**src/rtl/joystick_sampler_if.sv**
```systemverilog
// ADC command/response handshake bundle between the joystick sampler (master)
// and the ADC front end (slave).
interface joystick_sampler_if;
  logic        cmd_valid;
  logic [4:0]  cmd_channel;
  logic        cmd_ready;
  logic        rsp_valid;
  logic [4:0]  rsp_channel;
  logic [11:0] rsp_data;

  modport master (
    output cmd_valid,
    output cmd_channel,
    input  cmd_ready,
    input  rsp_valid,
    input  rsp_channel,
    input  rsp_data
  );

  modport slave (
    input  cmd_valid,
    input  cmd_channel,
    output cmd_ready,
    output rsp_valid,
    output rsp_channel,
    output rsp_data
  );
endinterface

```
**src/rtl/joystick_sampler.sv**
```systemverilog
// Per-frame joystick sampler: averages 2^AVG_LOG2 ADC samples per axis (Y then X)
// and thresholds the averages with hysteresis into movement flags.
module joystick_sampler #(
  parameter int unsigned AVG_LOG2  = 2,
  parameter int unsigned HI_THRESH = 2000,
  parameter int unsigned LO_THRESH = 700,
  parameter int unsigned HYST      = 100,
  parameter int unsigned CH_Y      = 1,
  parameter int unsigned CH_X      = 2,
  parameter int unsigned TIMEOUT   = 4095
) (
  input  logic                clk,
  input  logic                reset_n,
  input  logic                new_frame_i,
  joystick_sampler_if.master  adc_if,
  output logic [11:0]         y_avg_o,
  output logic [11:0]         x_avg_o,
  output logic                move_fwd_o,
  output logic                move_back_o,
  output logic                turn_left_o,
  output logic                turn_right_o,
  output logic                dir_valid_o,
  output logic                sample_err_o
);

  localparam int unsigned AccW = 12 + AVG_LOG2;
  localparam int unsigned CntW = AVG_LOG2 + 1;
  localparam int unsigned TmoW = $clog2(TIMEOUT + 1);
  localparam logic [4:0]      ChY   = 5'(CH_Y);
  localparam logic [4:0]      ChX   = 5'(CH_X);
  localparam logic [CntW-1:0] NSamp = CntW'(1 << AVG_LOG2);
  localparam logic [TmoW-1:0] TmoMax = TmoW'(TIMEOUT);

  typedef enum logic [2:0] {StIdle, StReqY, StWaitY, StReqX, StWaitX, StDone} state_e;

  state_e          state_q, state_d;
  logic [AccW-1:0] acc_q, acc_d, ysum_q, ysum_d;
  logic [CntW-1:0] cnt_q, cnt_d;
  logic [TmoW-1:0] tmo_q, tmo_d;
  logic            err_q, err_d;
  logic            cmd_valid_q, cmd_valid_d;
  logic [4:0]      chan_q, chan_d;
  logic [11:0]     y_avg_q, x_avg_q;
  logic            fwd_q, back_q, left_q, right_q, dir_valid_q;
  logic [4:0]      cur_ch;
  logic            rsp_hit;
  logic [11:0]     y_new, x_new;

  function automatic logic hi_flag(input logic [11:0] a, input logic prev);
    if (32'(a) > HI_THRESH) return 1'b1;
    if (32'(a) < HI_THRESH - HYST) return 1'b0;
    return prev;
  endfunction

  function automatic logic lo_flag(input logic [11:0] a, input logic prev);
    if (32'(a) < LO_THRESH) return 1'b1;
    if (32'(a) > LO_THRESH + HYST) return 1'b0;
    return prev;
  endfunction

  assign cur_ch  = (state_q == StWaitX) ? ChX : ChY;
  assign rsp_hit = adc_if.rsp_valid && (adc_if.rsp_channel == cur_ch);
  assign y_new   = ysum_q[AccW-1:AVG_LOG2];
  assign x_new   = acc_q[AccW-1:AVG_LOG2];

  always_comb begin
    state_d = state_q;
    acc_d   = acc_q;
    ysum_d  = ysum_q;
    cnt_d   = cnt_q;
    tmo_d   = '0;
    err_d   = err_q;
    case (state_q)
      StIdle: begin
        if (new_frame_i) begin
          state_d = StReqY;
          acc_d   = '0;
          cnt_d   = '0;
        end
      end
      StReqY: if (cmd_valid_q && adc_if.cmd_ready) state_d = StWaitY;
      StReqX: if (cmd_valid_q && adc_if.cmd_ready) state_d = StWaitX;
      StWaitY, StWaitX: begin
        if (rsp_hit) begin
          acc_d = acc_q + AccW'(adc_if.rsp_data);
          cnt_d = cnt_q + 1'b1;
          if (cnt_d == NSamp) begin
            if (state_q == StWaitY) begin
              // Park the Y sum so the accumulator can be reused for X.
              ysum_d  = acc_d;
              acc_d   = '0;
              cnt_d   = '0;
              state_d = StReqX;
            end else begin
              state_d = StDone;
            end
          end else begin
            state_d = (state_q == StWaitY) ? StReqY : StReqX;
          end
        end else begin
          tmo_d = tmo_q + 1'b1;
          if (tmo_d == TmoMax) begin
            state_d = StIdle;
            err_d   = 1'b1;
            tmo_d   = '0;
          end
        end
      end
      StDone: begin
        state_d = StIdle;
        err_d   = 1'b0;
      end
      default: state_d = StIdle;
    endcase
    cmd_valid_d = (state_d == StReqY) || (state_d == StReqX);
    chan_d      = ((state_d == StReqX) || (state_d == StWaitX)) ? ChX : ChY;
  end

  always_ff @(posedge clk or negedge reset_n) begin
    if (!reset_n) begin
      state_q     <= StIdle;
      acc_q       <= '0;
      ysum_q      <= '0;
      cnt_q       <= '0;
      tmo_q       <= '0;
      err_q       <= 1'b0;
      cmd_valid_q <= 1'b0;
      chan_q      <= ChY;
      y_avg_q     <= 12'h800;
      x_avg_q     <= 12'h800;
      fwd_q       <= 1'b0;
      back_q      <= 1'b0;
      left_q      <= 1'b0;
      right_q     <= 1'b0;
      dir_valid_q <= 1'b0;
    end else begin
      state_q     <= state_d;
      acc_q       <= acc_d;
      ysum_q      <= ysum_d;
      cnt_q       <= cnt_d;
      tmo_q       <= tmo_d;
      err_q       <= err_d;
      cmd_valid_q <= cmd_valid_d;
      chan_q      <= chan_d;
      dir_valid_q <= (state_q == StDone);
      if (state_q == StDone) begin
        y_avg_q <= y_new;
        x_avg_q <= x_new;
        fwd_q   <= hi_flag(y_new, fwd_q);
        back_q  <= lo_flag(y_new, back_q);
        left_q  <= hi_flag(x_new, left_q);
        right_q <= lo_flag(x_new, right_q);
      end
    end
  end

  assign adc_if.cmd_valid   = cmd_valid_q;
  assign adc_if.cmd_channel = chan_q;
  assign y_avg_o            = y_avg_q;
  assign x_avg_o            = x_avg_q;
  assign move_fwd_o         = fwd_q;
  assign move_back_o        = back_q;
  assign turn_left_o        = left_q;
  assign turn_right_o       = right_q;
  assign dir_valid_o        = dir_valid_q;
  assign sample_err_o       = err_q;

endmodule

```
**src/flat_wrapper.sv**
```systemverilog
// flat-port wrapper written by rule: the top's interface ports become plain ports
module joystick_sampler_flat 
#(
  parameter int unsigned AVG_LOG2  = 2,
  parameter int unsigned HI_THRESH = 2000,
  parameter int unsigned LO_THRESH = 700,
  parameter int unsigned HYST      = 100,
  parameter int unsigned CH_Y      = 1,
  parameter int unsigned CH_X      = 2,
  parameter int unsigned TIMEOUT   = 4095
)
  (clk, reset_n, new_frame_i, y_avg_o, x_avg_o, move_fwd_o, move_back_o, turn_left_o, turn_right_o, dir_valid_o, sample_err_o, adc_if_cmd_valid, adc_if_cmd_channel, adc_if_cmd_ready, adc_if_rsp_valid, adc_if_rsp_channel, adc_if_rsp_data);
  joystick_sampler_if adc_if_i ();
  input  logic clk;
  input  logic reset_n;
  input  logic new_frame_i;
  output logic [11:0] y_avg_o;
  output logic [11:0] x_avg_o;
  output logic move_fwd_o;
  output logic move_back_o;
  output logic turn_left_o;
  output logic turn_right_o;
  output logic dir_valid_o;
  output logic sample_err_o;
  output wire logic [$bits(adc_if_i.cmd_valid)-1:0] adc_if_cmd_valid;
  output wire logic [$bits(adc_if_i.cmd_channel)-1:0] adc_if_cmd_channel;
  input wire logic [$bits(adc_if_i.cmd_ready)-1:0] adc_if_cmd_ready;
  input wire logic [$bits(adc_if_i.rsp_valid)-1:0] adc_if_rsp_valid;
  input wire logic [$bits(adc_if_i.rsp_channel)-1:0] adc_if_rsp_channel;
  input wire logic [$bits(adc_if_i.rsp_data)-1:0] adc_if_rsp_data;
  assign adc_if_cmd_valid = adc_if_i.cmd_valid;
  assign adc_if_cmd_channel = adc_if_i.cmd_channel;
  assign adc_if_i.cmd_ready = adc_if_cmd_ready;
  assign adc_if_i.rsp_valid = adc_if_rsp_valid;
  assign adc_if_i.rsp_channel = adc_if_rsp_channel;
  assign adc_if_i.rsp_data = adc_if_rsp_data;
  joystick_sampler #(.AVG_LOG2(AVG_LOG2), .HI_THRESH(HI_THRESH), .LO_THRESH(LO_THRESH), .HYST(HYST), .CH_Y(CH_Y), .CH_X(CH_X), .TIMEOUT(TIMEOUT)) u_core (.clk(clk), .reset_n(reset_n), .new_frame_i(new_frame_i), .adc_if(adc_if_i), .y_avg_o(y_avg_o), .x_avg_o(x_avg_o), .move_fwd_o(move_fwd_o), .move_back_o(move_back_o), .turn_left_o(turn_left_o), .turn_right_o(turn_right_o), .dir_valid_o(dir_valid_o), .sample_err_o(sample_err_o));
endmodule
```
**config.mk**
```make
export PLATFORM = ihp-sg13g2
export DESIGN_NAME = joystick_sampler_flat
export DESIGN_NICKNAME = d
export VERILOG_FILES = /design/src/rtl/joystick_sampler_if.sv /design/src/rtl/joystick_sampler.sv /design/src/flat_wrapper.sv
export SDC_FILE = /design/constraint.sdc
export NUM_CORES = 1
export LEC_CHECK = 0
export ABC_AREA = 1
export BUFFER_PORTS_ARGS = -buffer_cell sg13g2_buf_2
export CAP_MARGIN = 25
export CORE_MARGIN = 25
export CORE_UTILIZATION = 57
export DETAILED_ROUTE_END_ITERATION = 6
export HOLD_SLACK_MARGIN = 0.03
export PLACE_DENSITY = 0.81
export SYNTH_ARGS = -nofsm -noshare
export SYNTH_HDL_FRONTEND = slang
export SYNTH_SLANG_ARGS = --single-unit
```
**constraint.sdc**
```tcl
create_clock -name clk -period 1.89 [get_ports clk]
set_clock_uncertainty 0.2 [all_clocks]
set_input_delay 0.0945 -clock clk [delete_from_list [all_inputs] [get_ports clk]]
set_output_delay 0.0945 -clock clk [all_outputs]
set_load 0.1 [all_outputs]
```
==> report_table.html, run 1 <==
<table>
<tr><th>Metric</th><th>Value</th></tr>
<tr><th colspan="2">Run status</th></tr>
<tr><td>Status</td><td>finished, violations left</td></tr>
<tr><td>Violations in the final reports</td><td>max-fanout violations</td></tr>
<tr><th colspan="2">Clock network</th></tr>
<tr><td>Clock insertion delay at the later pin of the skew report</td><td>0.33 ns</td></tr>
<tr><td>H-tree depth reported by CTS</td><td>4</td></tr>
<tr><td>Clk sinks</td><td>77</td></tr>
<tr><td>Reg clk slew, reported paths</td><td>0.03 ns</td></tr>
<tr><td>TritonCTS clock tree</td><td>built</td></tr>
<tr><td>Total CTS buffers</td><td>17</td></tr>
<tr><td>Root buf cell</td><td>sg13g2_buf_4</td></tr>
<tr><td>Max Root-Sink Buffers</td><td>2</td></tr>
<tr><th colspan="2">Floorplanning</th></tr>
<tr><td>Die Ht</td><td>160.7 um</td></tr>
<tr><td>N_taps</td><td>0</td></tr>
<tr><td>Die area</td><td>25,830 um^2</td></tr>
<tr><td>Initial standard-cell utilization of the core</td><td>60.07%</td></tr>
<tr><td>Std-Cell Core Area</td><td>11,630 um^2</td></tr>
<tr><td>Row count</td><td>28</td></tr>
<tr><td>Die W</td><td>160.7 um</td></tr>
<tr><td>Number of I/O pins</td><td>58</td></tr>
<tr><th colspan="2">Yosys</th></tr>
<tr><td>Cell area after synthesis</td><td>6989 um^2</td></tr>
<tr><td>Part of the Yosys area used for sequential elements</td><td>53.97%</td></tr>
<tr><td>Gate Count Post-Synth</td><td>463</td></tr>
<tr><td>Number of warning messages in the yosys log</td><td>1</td></tr>
<tr><td>Mean area per synthesized cell</td><td>15.10 um^2</td></tr>
<tr><td>Flops &amp; latches, synth</td><td>77</td></tr>
<tr><td>Number of distinct library cells after synthesis</td><td>29</td></tr>
<tr><th colspan="2">Worst setup path</th></tr>
<tr><td>Dominant delay contributor by cell family on the critical path</td><td>simple AND/OR/NAND/NOR gates</td></tr>
<tr><td>Start-to-end type of the worst setup path</td><td>input port to flip-flop</td></tr>
<tr><td>Critical path peak fanout</td><td>4</td></tr>
<tr><td>CP required</td><td>1.90 ns</td></tr>
<tr><td>Slowest CP cell</td><td>sg13g2_dlygate4sd3_1</td></tr>
<tr><td>Arrival time of the worst setup path</td><td>1.85 ns</td></tr>
<tr><td>Most numerous cell on the critical path</td><td>sg13g2_nand2_2</td></tr>
<tr><td>Sequence of cells on the critical path</td><td>dlygate4sd3_1, buf_2, nand2_2, o21ai_1, nand2_1, nand2_2, nand2_2, nand3_1, nand2_2, o21ai_1, nand3b_1, nand2b_1, nand3_1, nand2b_1, nand2_2, nand2_2, nand3_1, nand2_1</td></tr>
<tr><td>Largest stage delay, worst path</td><td>0.34 ns</td></tr>
<tr><td>Crit. End Element</td><td>flip-flop</td></tr>
<tr><td>Startpoint type of the worst setup path</td><td>input port</td></tr>
<tr><td>Total buffers and inverters traversed by the critical path</td><td>2</td></tr>
<tr><th colspan="2">Place</th></tr>
<tr><td>Placed cell area</td><td>7648 um^2</td></tr>
<tr><td>Placement-stage worst setup slack</td><td>-0.01532 ns</td></tr>
<tr><td>Final estimated routing congestion in global placement</td><td>0.4995</td></tr>
<tr><td>Final HPWL from detailed placement</td><td>10,370 um</td></tr>
<tr><td>Number of port buffers</td><td>54</td></tr>
<tr><th colspan="2">Timing</th></tr>
<tr><td>RSZ-0062 raised after global routing</td><td>yes</td></tr>
<tr><td>Worst relative slew slack</td><td>81.24%</td></tr>
<tr><td>Endpoints failing hold</td><td>0</td></tr>
<tr><td>Least setup slack across all paths after layout</td><td>0.05237 ns</td></tr>
<tr><td>Slew at the pin closest to its max-slew limit</td><td>0.4704 ns</td></tr>
<tr><td>TNS Setup</td><td>0 ns</td></tr>
<tr><td>Final Max Tran Viols</td><td>0</td></tr>
<tr><td>Final worst path period share</td><td>97.23%</td></tr>
<tr><td>Maximum clock rate</td><td>544.2 MHz</td></tr>
<tr><td>Pins over their fanout limit</td><td>1</td></tr>
<tr><td>Setup-violating endpoint count in the final report</td><td>0</td></tr>
<tr><td>Post-layout min period</td><td>1.838 ns</td></tr>
<tr><th colspan="2">Final layout</th></tr>
<tr><td>Post-synthesis to final-layout area growth</td><td>22.59%</td></tr>
<tr><td>Fraction of layout instances using a drive strength above 1</td><td>19.02%</td></tr>
<tr><td>Filler cell count</td><td>505</td></tr>
<tr><td>Final antenna diode count</td><td>0</td></tr>
<tr><td>Final non-filler cell area</td><td>8568 um^2</td></tr>
<tr><td>Final core occ</td><td>73.64%</td></tr>
<tr><td>Nets</td><td>615</td></tr>
<tr><th colspan="2">Flow run</th></tr>
<tr><td>Number of max-capacitance violations reported</td><td>0</td></tr>
<tr><th colspan="2">Drt</th></tr>
<tr><td>Post-route DRC violation count</td><td>0</td></tr>
<tr><td>Via density per instance</td><td>5.912</td></tr>
<tr><td>WL Metal2</td><td>7290 um</td></tr>
<tr><td>Vias after detailed routing</td><td>3,512</td></tr>
<tr><td>Metal3 WL post-DR</td><td>5815 um</td></tr>
<tr><td>Number of search-and-repair iterations in the first detailed-routing pass</td><td>4</td></tr>
<tr><td>1st-iter DRT viols</td><td>291</td></tr>
<tr><td>Final Routed Wirelength</td><td>13,840 um</td></tr>
<tr><td>Metal4 wire length</td><td>710 um</td></tr>
<tr><td>Routed wire per std cell</td><td>23.29 um</td></tr>
<tr><td>DRT antenna net count</td><td>0</td></tr>
<tr><th colspan="2">Pwr</th></tr>
<tr><td>Static leakage</td><td>252.1 nW</td></tr>
<tr><td>Total power per unit cell area</td><td>617.4 nW/um^2</td></tr>
<tr><td>VDD IR-drop max</td><td>15.29 mV</td></tr>
<tr><th colspan="2">Hold path</th></tr>
<tr><td>Worst hold-check path type</td><td>input port to flip-flop</td></tr>
<tr><th colspan="2">Global route</th></tr>
<tr><td>Number of antenna violations at the first check in global routing</td><td>0</td></tr>
<tr><td>Via count of the first global-routing pass</td><td>3,390</td></tr>
<tr><td>Largest net degree at the start of global routing</td><td>17</td></tr>
<tr><td>First-pass GRT wire length</td><td>21,530 um</td></tr>
<tr><td>Tot GR Track Use</td><td>7.262%</td></tr>
<tr><td>Overall overflow remaining after global route</td><td>0</td></tr>
</table>
-- power by group --
| part | internal [mW] | switching [mW] |
|---|---|---|
| combinational | 0.348 | 1.16 |
| sequential | 2.62 | 0.112 |
| clock | 0.641 | 0.413 |
-- flip-flops by register name, indices dropped and copies added (netlist names) --
signal,cells
u_core.adc_if.cmd_valid,1
u_core.move_back_o,1
u_core.state_q,3
u_core.tmo_q,12
u_core.turn_right_o,1
u_core.x_avg_o,12
u_core.adc_if.cmd_channel,2
u_core.ysum_q,12
u_core.dir_valid_o,1
u_core.cnt_q,3
u_core.y_avg_o,12
u_core.sample_err_o,1
u_core.acc_q,14
u_core.turn_left_o,1
u_core.move_fwd_o,1
-- routing by layer --
layer | global-route usage, % | share of wire (%)
Metal3 | 11.03 | 42
Metal2 | 18.92 | 53
Metal5 | 0 | 0.13
Metal4 | 0 | 5.1
-- final timing paths --
kind | start | endpoint | slack [ns] | cells after the start
max in group asynchronous | reset_n | u_core.acc_q[13] | 0.77 | 4
min | adc_if_rsp_channel[3] | u_core.cnt_q[0] | 0.06 | 8
min in group asynchronous | reset_n | u_core.x_avg_o[7] | 0.19 | 2
max | adc_if_rsp_data[0] | u_core.ysum_q[11] | 0.05 | 18
min reg2reg | u_core.turn_right_o | u_core.turn_right_o | 0.09 | 2
max reg2reg | u_core.acc_q[0] | u_core.ysum_q[11] | 0.06 | 16
-- repair_timing --
action | 4_1_cts | 5_1_grt
hold endpoints to repair | 42 | 0
hold buffers | 18 | 0
pin swaps | 4 | 15
setup buffers | 3 | 15
endpoints found under the setup margin | 2 | 33
resized for setup | 1 | 25
gates cloned | 0 | 0
-- tightest hold or removal path, cell delays in order --
cell            delay, ns
sg13g2_buf_2         0.05
sg13g2_nor4_1        0.04
sg13g2_o21ai_1       0.05
sg13g2_a21oi_1       0.07
sg13g2_inv_2         0.06
sg13g2_nor2_1        0.07
sg13g2_inv_1         0.06
sg13g2_a21oi_1       0.06
-- kinds of logic (layout without fill, tap and decap cells) --
family / after synthesis / count (layout) / synth area share, %
AOI/OAI and AO/OA: 73 / 73 / 9.578
xor gates and xnor gates: 13 / 13 / 2.700
buffers and inverters: 71 / 200 / 5.971
DFF: 77 / 77 / 53.97
muxes: 8 / 8 / 2.077
other: 1 / 3 / 0.1038
and+or+nand+nor: 220 / 220 / 25.60
-- Yosys cell counts --
library cell / number / share of area (%)
sg13g2_tielo: 1 / 0.10
sg13g2_dfrbpq_1: 77 / 54
sg13g2_a21oi_1: 40 / 5.2
sg13g2_inv_1: 58 / 4.5
sg13g2_nor4_1: 3 / 0.47
sg13g2_and2_1: 2 / 0.26
sg13g2_xnor2_1: 7 / 1.5
sg13g2_nor3_1: 13 / 1.7
sg13g2_nand2_1: 90 / 9.3
sg13g2_mux2_1: 8 / 2.1
sg13g2_nand3b_1: 5 / 0.91
sg13g2_buf_4: 1 / 0.21
sg13g2_buf_1: 11 / 1.1
sg13g2_nand2b_2: 1 / 0.21
sg13g2_nand4_1: 3 / 0.47
sg13g2_a22oi_1: 2 / 0.31
sg13g2_nand2b_1: 6 / 0.78
sg13g2_nand3_1: 20 / 2.6
sg13g2_nor4_2: 1 / 0.31
sg13g2_xor2_1: 6 / 1.2
sg13g2_inv_2: 1 / 0.10
sg13g2_nor2_1: 61 / 6.3
sg13g2_a21o_1: 1 / 0.18
sg13g2_nor2_2: 4 / 0.62
sg13g2_nor3_2: 1 / 0.23
sg13g2_or2_1: 1 / 0.13
sg13g2_o21ai_1: 30 / 3.9
sg13g2_nor2b_1: 6 / 0.78
sg13g2_nand2_2: 3 / 0.47
-- layout by cell type, fill, tap and decap left out, types with 6 or more instances in the layout --
cell,netlist,routed
sg13g2_buf_1,11,42
sg13g2_a21oi_1,40,40
sg13g2_nand2_1,90,74
sg13g2_xnor2_1,7,7
sg13g2_nand2b_1,6,6
sg13g2_o21ai_1,30,30
sg13g2_nand3_1,20,20
sg13g2_xor2_1,6,6
sg13g2_inv_1,58,60
sg13g2_nor2_1,61,61
sg13g2_buf_8,0,17
sg13g2_nor3_1,13,11
sg13g2_dfrbpq_1,77,72
sg13g2_dlygate4sd3_1,0,18
sg13g2_mux2_1,8,8
sg13g2_nor2b_1,6,6
sg13g2_nand2_2,3,19
sg13g2_buf_2,0,60
-- area by class of cell --
cell class / instances / area [um^2] / area share, %
Timing Repair Buffer: 121 / 1167 / 13.62
Clock buffer: 17 / 391.9 / 4.574
Sequential cell: 77 / 3781 / 44.13
Clock inverter: 3 / 16.33 / 0.1906
Multi-Input combinational cell: 314 / 2865 / 33.44
Tie cell: 3 / 21.77 / 0.2541
Inverter: 59 / 324.8 / 3.791
-- stage by stage --
stage / total power, mW / hold WS, ns / cells
floorplan: 3.833 / -0.008492 / 465
global placement: 4.162 / 0.07534 / 538
detailed placement: 4.198 / 0.07403 / 538
CTS: 5.284 / 0.05572 / 579
global route: 5.495 / 0.08223 / 594
finish: 5.289 / 0.05889 / 594
Note: power is estimated with default switching activity, not from simulation.
==> run 2, diff against run 1 <==
--- a/config.mk
+++ b/config.mk
@@ -9,10 +9,10 @@
 export BUFFER_PORTS_ARGS = -buffer_cell sg13g2_buf_2
 export CAP_MARGIN = 25
 export CORE_MARGIN = 25
-export CORE_UTILIZATION = 57
+export CORE_UTILIZATION = 60
 export DETAILED_ROUTE_END_ITERATION = 6
 export HOLD_SLACK_MARGIN = 0.03
-export PLACE_DENSITY = 0.81
+export PLACE_DENSITY = 0.85
 export SYNTH_ARGS = -nofsm -noshare
 export SYNTH_HDL_FRONTEND = slang
 export SYNTH_SLANG_ARGS = --single-unit
==> constraint.sdc (replaced) <==
create_clock -name clk -period 2.2 [get_ports clk]
set_clock_uncertainty 0.2 [all_clocks]
set_input_delay 0.11 -clock clk [delete_from_list [all_inputs] [get_ports clk]]
set_output_delay 0.11 -clock clk [all_outputs]
set_load 0.1 [all_outputs]
==> run 2 against run 1 <==
The flow still finishes with violations (max-fanout violations). Non-clock buffer count fell by 8. Largest cell class unchanged. Final area decreased by 1.2%. Worst hold slack worse by 0.012 ns. Die area decreased by 3.5%. Count of clock-buffer cells in the layout unchanged. Power decreased by 14%. Final cell count decreased by 1.3%. Routed wire length decreased by 0.40%. Core utilization is 1.1 points higher. Combinational power shrank 15%.
==> report_table.html, run 2 (synthesized netlist as in run 1, its figures left out) <==
<table>
<tr><th>Metric</th><th>Value</th></tr>
<tr><th colspan="2">Final layout</th></tr>
<tr><td>Commonest non-fill, non-tap cells in the layout</td><td>sg13g2_nand2_1 (86), sg13g2_dfrbpq_1 (75), sg13g2_inv_1 (61), sg13g2_nor2_1 (60), sg13g2_buf_2 (59) (was sg13g2_nand2_1 (74), sg13g2_dfrbpq_1 (72), sg13g2_nor2_1 (61), sg13g2_inv_1 (60), sg13g2_buf_2 (60))</td></tr>
<tr><td>Final non-filler cell area</td><td>8466 um^2 (was 8568 um^2)</td></tr>
<tr><td>Max FFs per register</td><td>14 (unchanged)</td></tr>
<tr><td>Top register by number of flip-flops</td><td>u_core.acc_q (unchanged)</td></tr>
<tr><td>Final antenna diode count</td><td>0 (unchanged)</td></tr>
<tr><td>Non-filler cells, final</td><td>586 (was 594)</td></tr>
<tr><td>Nets</td><td>607 (was 615)</td></tr>
<tr><td>Post-synthesis to final-layout area growth</td><td>21.13% (was 22.59%)</td></tr>
<tr><td>Fraction of layout instances using a drive strength above 1</td><td>16.21% (was 19.02%)</td></tr>
<tr><td>Most common library cell in the layout ignoring fill and taps</td><td>sg13g2_nand2_1 (unchanged)</td></tr>
<tr><th colspan="2">Drt</th></tr>
<tr><td>Number of search-and-repair iterations in the first detailed-routing pass</td><td>4 (unchanged)</td></tr>
<tr><td>1st-iter DRT viols</td><td>308 (was 291)</td></tr>
<tr><td>Final Routed Wirelength</td><td>13,780 um (was 13,840 um)</td></tr>
<tr><td>Vias after detailed routing</td><td>3,530 (was 3,512)</td></tr>
<tr><td>Routed wire per std cell</td><td>23.52 um (was 23.29 um)</td></tr>
<tr><td>DRT antenna net count</td><td>0 (unchanged)</td></tr>
<tr><td>Post-route DRC violation count</td><td>0 (unchanged)</td></tr>
<tr><td>Via density per instance</td><td>6.024 (was 5.912)</td></tr>
<tr><th colspan="2">Pwr</th></tr>
<tr><td>Static leakage</td><td>238.1 nW (was 252.1 nW)</td></tr>
<tr><td>Sequential Power Share</td><td>51.5% (was 51.6%)</td></tr>
<tr><td>Total power per unit cell area</td><td>535.7 nW/um^2 (was 617.4 nW/um^2)</td></tr>
<tr><td>Sw power</td><td>1.437 mW (was 1.684 mW)</td></tr>
<tr><td>Comb power frac</td><td>28.5% (about the same)</td></tr>
<tr><td>Overall power</td><td>4.535 mW (was 5.289 mW)</td></tr>
<tr><td>Clock group share of total power</td><td>20.0% (was 19.9%)</td></tr>
<tr><td>Switching Share</td><td>31.69% (was 31.85%)</td></tr>
<tr><td>Cell Int Power</td><td>3.098 mW (was 3.605 mW)</td></tr>
<tr><td>VDD IR-drop max</td><td>7.300 mV (was 15.29 mV)</td></tr>
<tr><th colspan="2">Global route</th></tr>
<tr><td>Largest net degree at the start of global routing</td><td>17 (unchanged)</td></tr>
<tr><td>First-pass GRT wire length</td><td>21,530 um (unchanged)</td></tr>
<tr><td>Number of antenna violations at the first check in global routing</td><td>0 (unchanged)</td></tr>
<tr><td>Via count of the first global-routing pass</td><td>3,461 (was 3,390)</td></tr>
<tr><td>Overall overflow remaining after global route</td><td>0 (unchanged)</td></tr>
<tr><td>Tot GR Track Use</td><td>7.751% (was 7.262%)</td></tr>
<tr><th colspan="2">Worst setup path</th></tr>
<tr><td>CP required</td><td>2.21 ns (was 1.90 ns)</td></tr>
<tr><td>Critical path peak fanout</td><td>4 (unchanged)</td></tr>
<tr><td>Arrival time of the worst setup path</td><td>2.07 ns (was 1.85 ns)</td></tr>
<tr><td>Startpoint type of the worst setup path</td><td>flip-flop (was input port)</td></tr>
<tr><td>Crit. End Element</td><td>flip-flop (unchanged)</td></tr>
<tr><td>Most numerous cell on the critical path</td><td>sg13g2_nor2_2 (was sg13g2_nand2_2)</td></tr>
<tr><td>Worst Reg-to-Reg Cells</td><td>16 (unchanged)</td></tr>
<tr><td>Sequence of cells on the critical path</td><td>nand2_2, nor2_2, nand2_1, nor2_2, and2_2, nand2_2, nor2_2, nand2_1, nor2_2, xnor2_1, nor4_2, buf_2, nand3b_1, nand3_1, buf_1, nor2_1 (was dlygate4sd3_1, buf_2, nand2_2, o21ai_1, nand2_1, nand2_2, nand2_2, nand3_1, nand2_2, o21ai_1, nand3b_1, nand2b_1, nand3_1, nand2b_1, nand2_2, nand2_2, nand3_1, nand2_1)</td></tr>
<tr><td>Slowest CP cell</td><td>sg13g2_dfrbpq_1 (was sg13g2_dlygate4sd3_1)</td></tr>
<tr><td>Start-to-end type of the worst setup path</td><td>flip-flop to flip-flop (was input port to flip-flop)</td></tr>
<tr><td>Largest stage delay, worst path</td><td>0.21 ns (was 0.34 ns)</td></tr>
<tr><th colspan="2">Floorplanning</th></tr>
<tr><td>Row count</td><td>28 (unchanged)</td></tr>
<tr><td>Die area</td><td>24,940 um^2 (was 25,830 um^2)</td></tr>
<tr><td>Die Ht</td><td>157.9 um (was 160.7 um)</td></tr>
<tr><td>Std-Cell Core Area</td><td>11,330 um^2 (was 11,630 um^2)</td></tr>
<tr><td>Number of I/O pins</td><td>58 (unchanged)</td></tr>
<tr><td>Die W</td><td>157.9 um (was 160.7 um)</td></tr>
<tr><td>N_taps</td><td>0 (unchanged)</td></tr>
<tr><td>Initial standard-cell utilization of the core</td><td>61.69% (was 60.07%)</td></tr>
<tr><th colspan="2">Place</th></tr>
<tr><td>Final estimated routing congestion in global placement</td><td>0.4778 (was 0.4995)</td></tr>
<tr><td>Placed cell area</td><td>7588 um^2 (was 7648 um^2)</td></tr>
<tr><td>Placement-stage worst setup slack</td><td>0.1627 ns (was -0.01532 ns)</td></tr>
<tr><td>Number of port buffers</td><td>54 (unchanged)</td></tr>
<tr><td>Final HPWL from detailed placement</td><td>10,320 um (was 10,370 um)</td></tr>
<tr><td>Total placed cells including tap cells</td><td>532 (was 538)</td></tr>
<tr><th colspan="2">Run status</th></tr>
<tr><td>Status</td><td>finished, violations left (unchanged)</td></tr>
<tr><td>Violations in the final reports</td><td>max-fanout violations (unchanged)</td></tr>
<tr><th colspan="2">Timing</th></tr>
<tr><td>Maximum clock rate</td><td>485.1 MHz</td></tr>
<tr><td>Final worst path period share</td><td>93.70%</td></tr>
<tr><td>Endpoints failing hold</td><td>0 (unchanged)</td></tr>
<tr><td>Post-layout min period</td><td>2.061 ns</td></tr>
<tr><td>Pins over their fanout limit</td><td>1 (unchanged)</td></tr>
<tr><td>Final hold slack</td><td>0.04699 ns (was 0.05889 ns)</td></tr>
<tr><td>Slew at the pin closest to its max-slew limit</td><td>0.2630 ns (was 0.4704 ns)</td></tr>
<tr><td>Worst relative slew slack</td><td>89.51% (was 81.24%)</td></tr>
<tr><td>Final Max Tran Viols</td><td>0 (unchanged)</td></tr>
<tr><td>Least setup slack across all paths after layout</td><td>0.1385 ns (was 0.05237 ns)</td></tr>
<tr><td>Setup-violating endpoint count in the final report</td><td>0 (unchanged)</td></tr>
<tr><th colspan="2">Clock network</th></tr>
<tr><td>Max Root-Sink Buffers</td><td>2 (unchanged)</td></tr>
<tr><td>Reg clk slew, reported paths</td><td>0.03 ns (about the same)</td></tr>
<tr><td>Clk sinks</td><td>77 (unchanged)</td></tr>
<tr><td>Total CTS buffers</td><td>17 (unchanged)</td></tr>
<tr><td>H-tree depth reported by CTS</td><td>4 (unchanged)</td></tr>
<tr><td>Clock insertion delay at the later pin of the skew report</td><td>0.33 ns (about the same)</td></tr>
<tr><td>Root buf cell</td><td>sg13g2_buf_4 (unchanged)</td></tr>
<tr><td>TritonCTS clock tree</td><td>built (unchanged)</td></tr>
<tr><th colspan="2">Flow run</th></tr>
<tr><td>Number of max-capacitance violations reported</td><td>0 (unchanged)</td></tr>
<tr><th colspan="2">Hold path</th></tr>
<tr><td>Worst hold-check path type</td><td>input port to flip-flop (unchanged)</td></tr>
<tr><td>Count of cells along the worst hold path</td><td>5 (was 8)</td></tr>
</table>
[run 2: per-layer routing]
layer,routed length [um],vias up,global-route usage (%)
Metal2,7380,1626,21.13
Metal4,712,0,0.09323
Metal5,0,-,0
Metal1,-,1792,-
Metal3,5687,112,11.00
[run 2: cell type report]
type                            count  area [um^2]
Clock inverter                      3        16.33
Timing Repair Buffer              113         1125
Inverter                           59        323.0
Clock buffer                       17        391.9
Sequential cell                    77         3776
Multi-Input combinational cell    314         2812
Fill cell                         477         2863
Tie cell                            3        21.77
[run 2: per-stage QoR]
step                util, %   TNS, ns
global placement      66.98         0
detailed placement    66.98         0
floorplan                 -         0
CTS                   73.75         0
finish                74.73         0
global route          74.73  -0.09692
[run 2: what timing repair did]
| item | in CTS | in global routing |
|---|---|---|
| endpoints found under the hold margin | 46 | 0 |
| setup buffers | 0 | 12 |
| endpoints found under the setup margin | 0 | 11 |
| hold buffers | 22 | 0 |
| resized for setup | 0 | 9 |
[run 2: critical path, delay by kind of cell, from the launching register on]
| family | cells | cell delay, ns |
|---|---|---|
| and+or+nand+nor | 13 | 1.17 |
| buffers and inverters | 2 | 0.23 |
| DFF | 1 | 0.21 |
| xor gates and xnor gates | 1 | 0.12 |
[run 2: path summary, 6_finish.rpt]
check	start	to	slack [ns]
hold / removal	adc_if_rsp_data[8]	u_core.ysum_q[9]	0.05
setup reg to reg	u_core.tmo_q[0]	u_core.adc_if.cmd_valid	0.14
max in group asynchronous	reset_n	u_core.tmo_q[4]	0.95
hold reg to reg	u_core.move_fwd_o	u_core.move_fwd_o	0.09
setup / recovery	u_core.tmo_q[0]	u_core.adc_if.cmd_valid	0.14
min in group asynchronous	reset_n	u_core.acc_q[11]	0.18
[run 2: power groups by stage]
stage               Clock (mW)  Combinational (mW)  Sequential [mW]
global route             0.976                1.38             2.36
floorplan                    0               0.412             2.88
detailed placement           0                1.24             2.35
CTS                      0.923                1.28             2.33
finish                   0.907                1.29             2.34
global placement             0                1.22             2.35
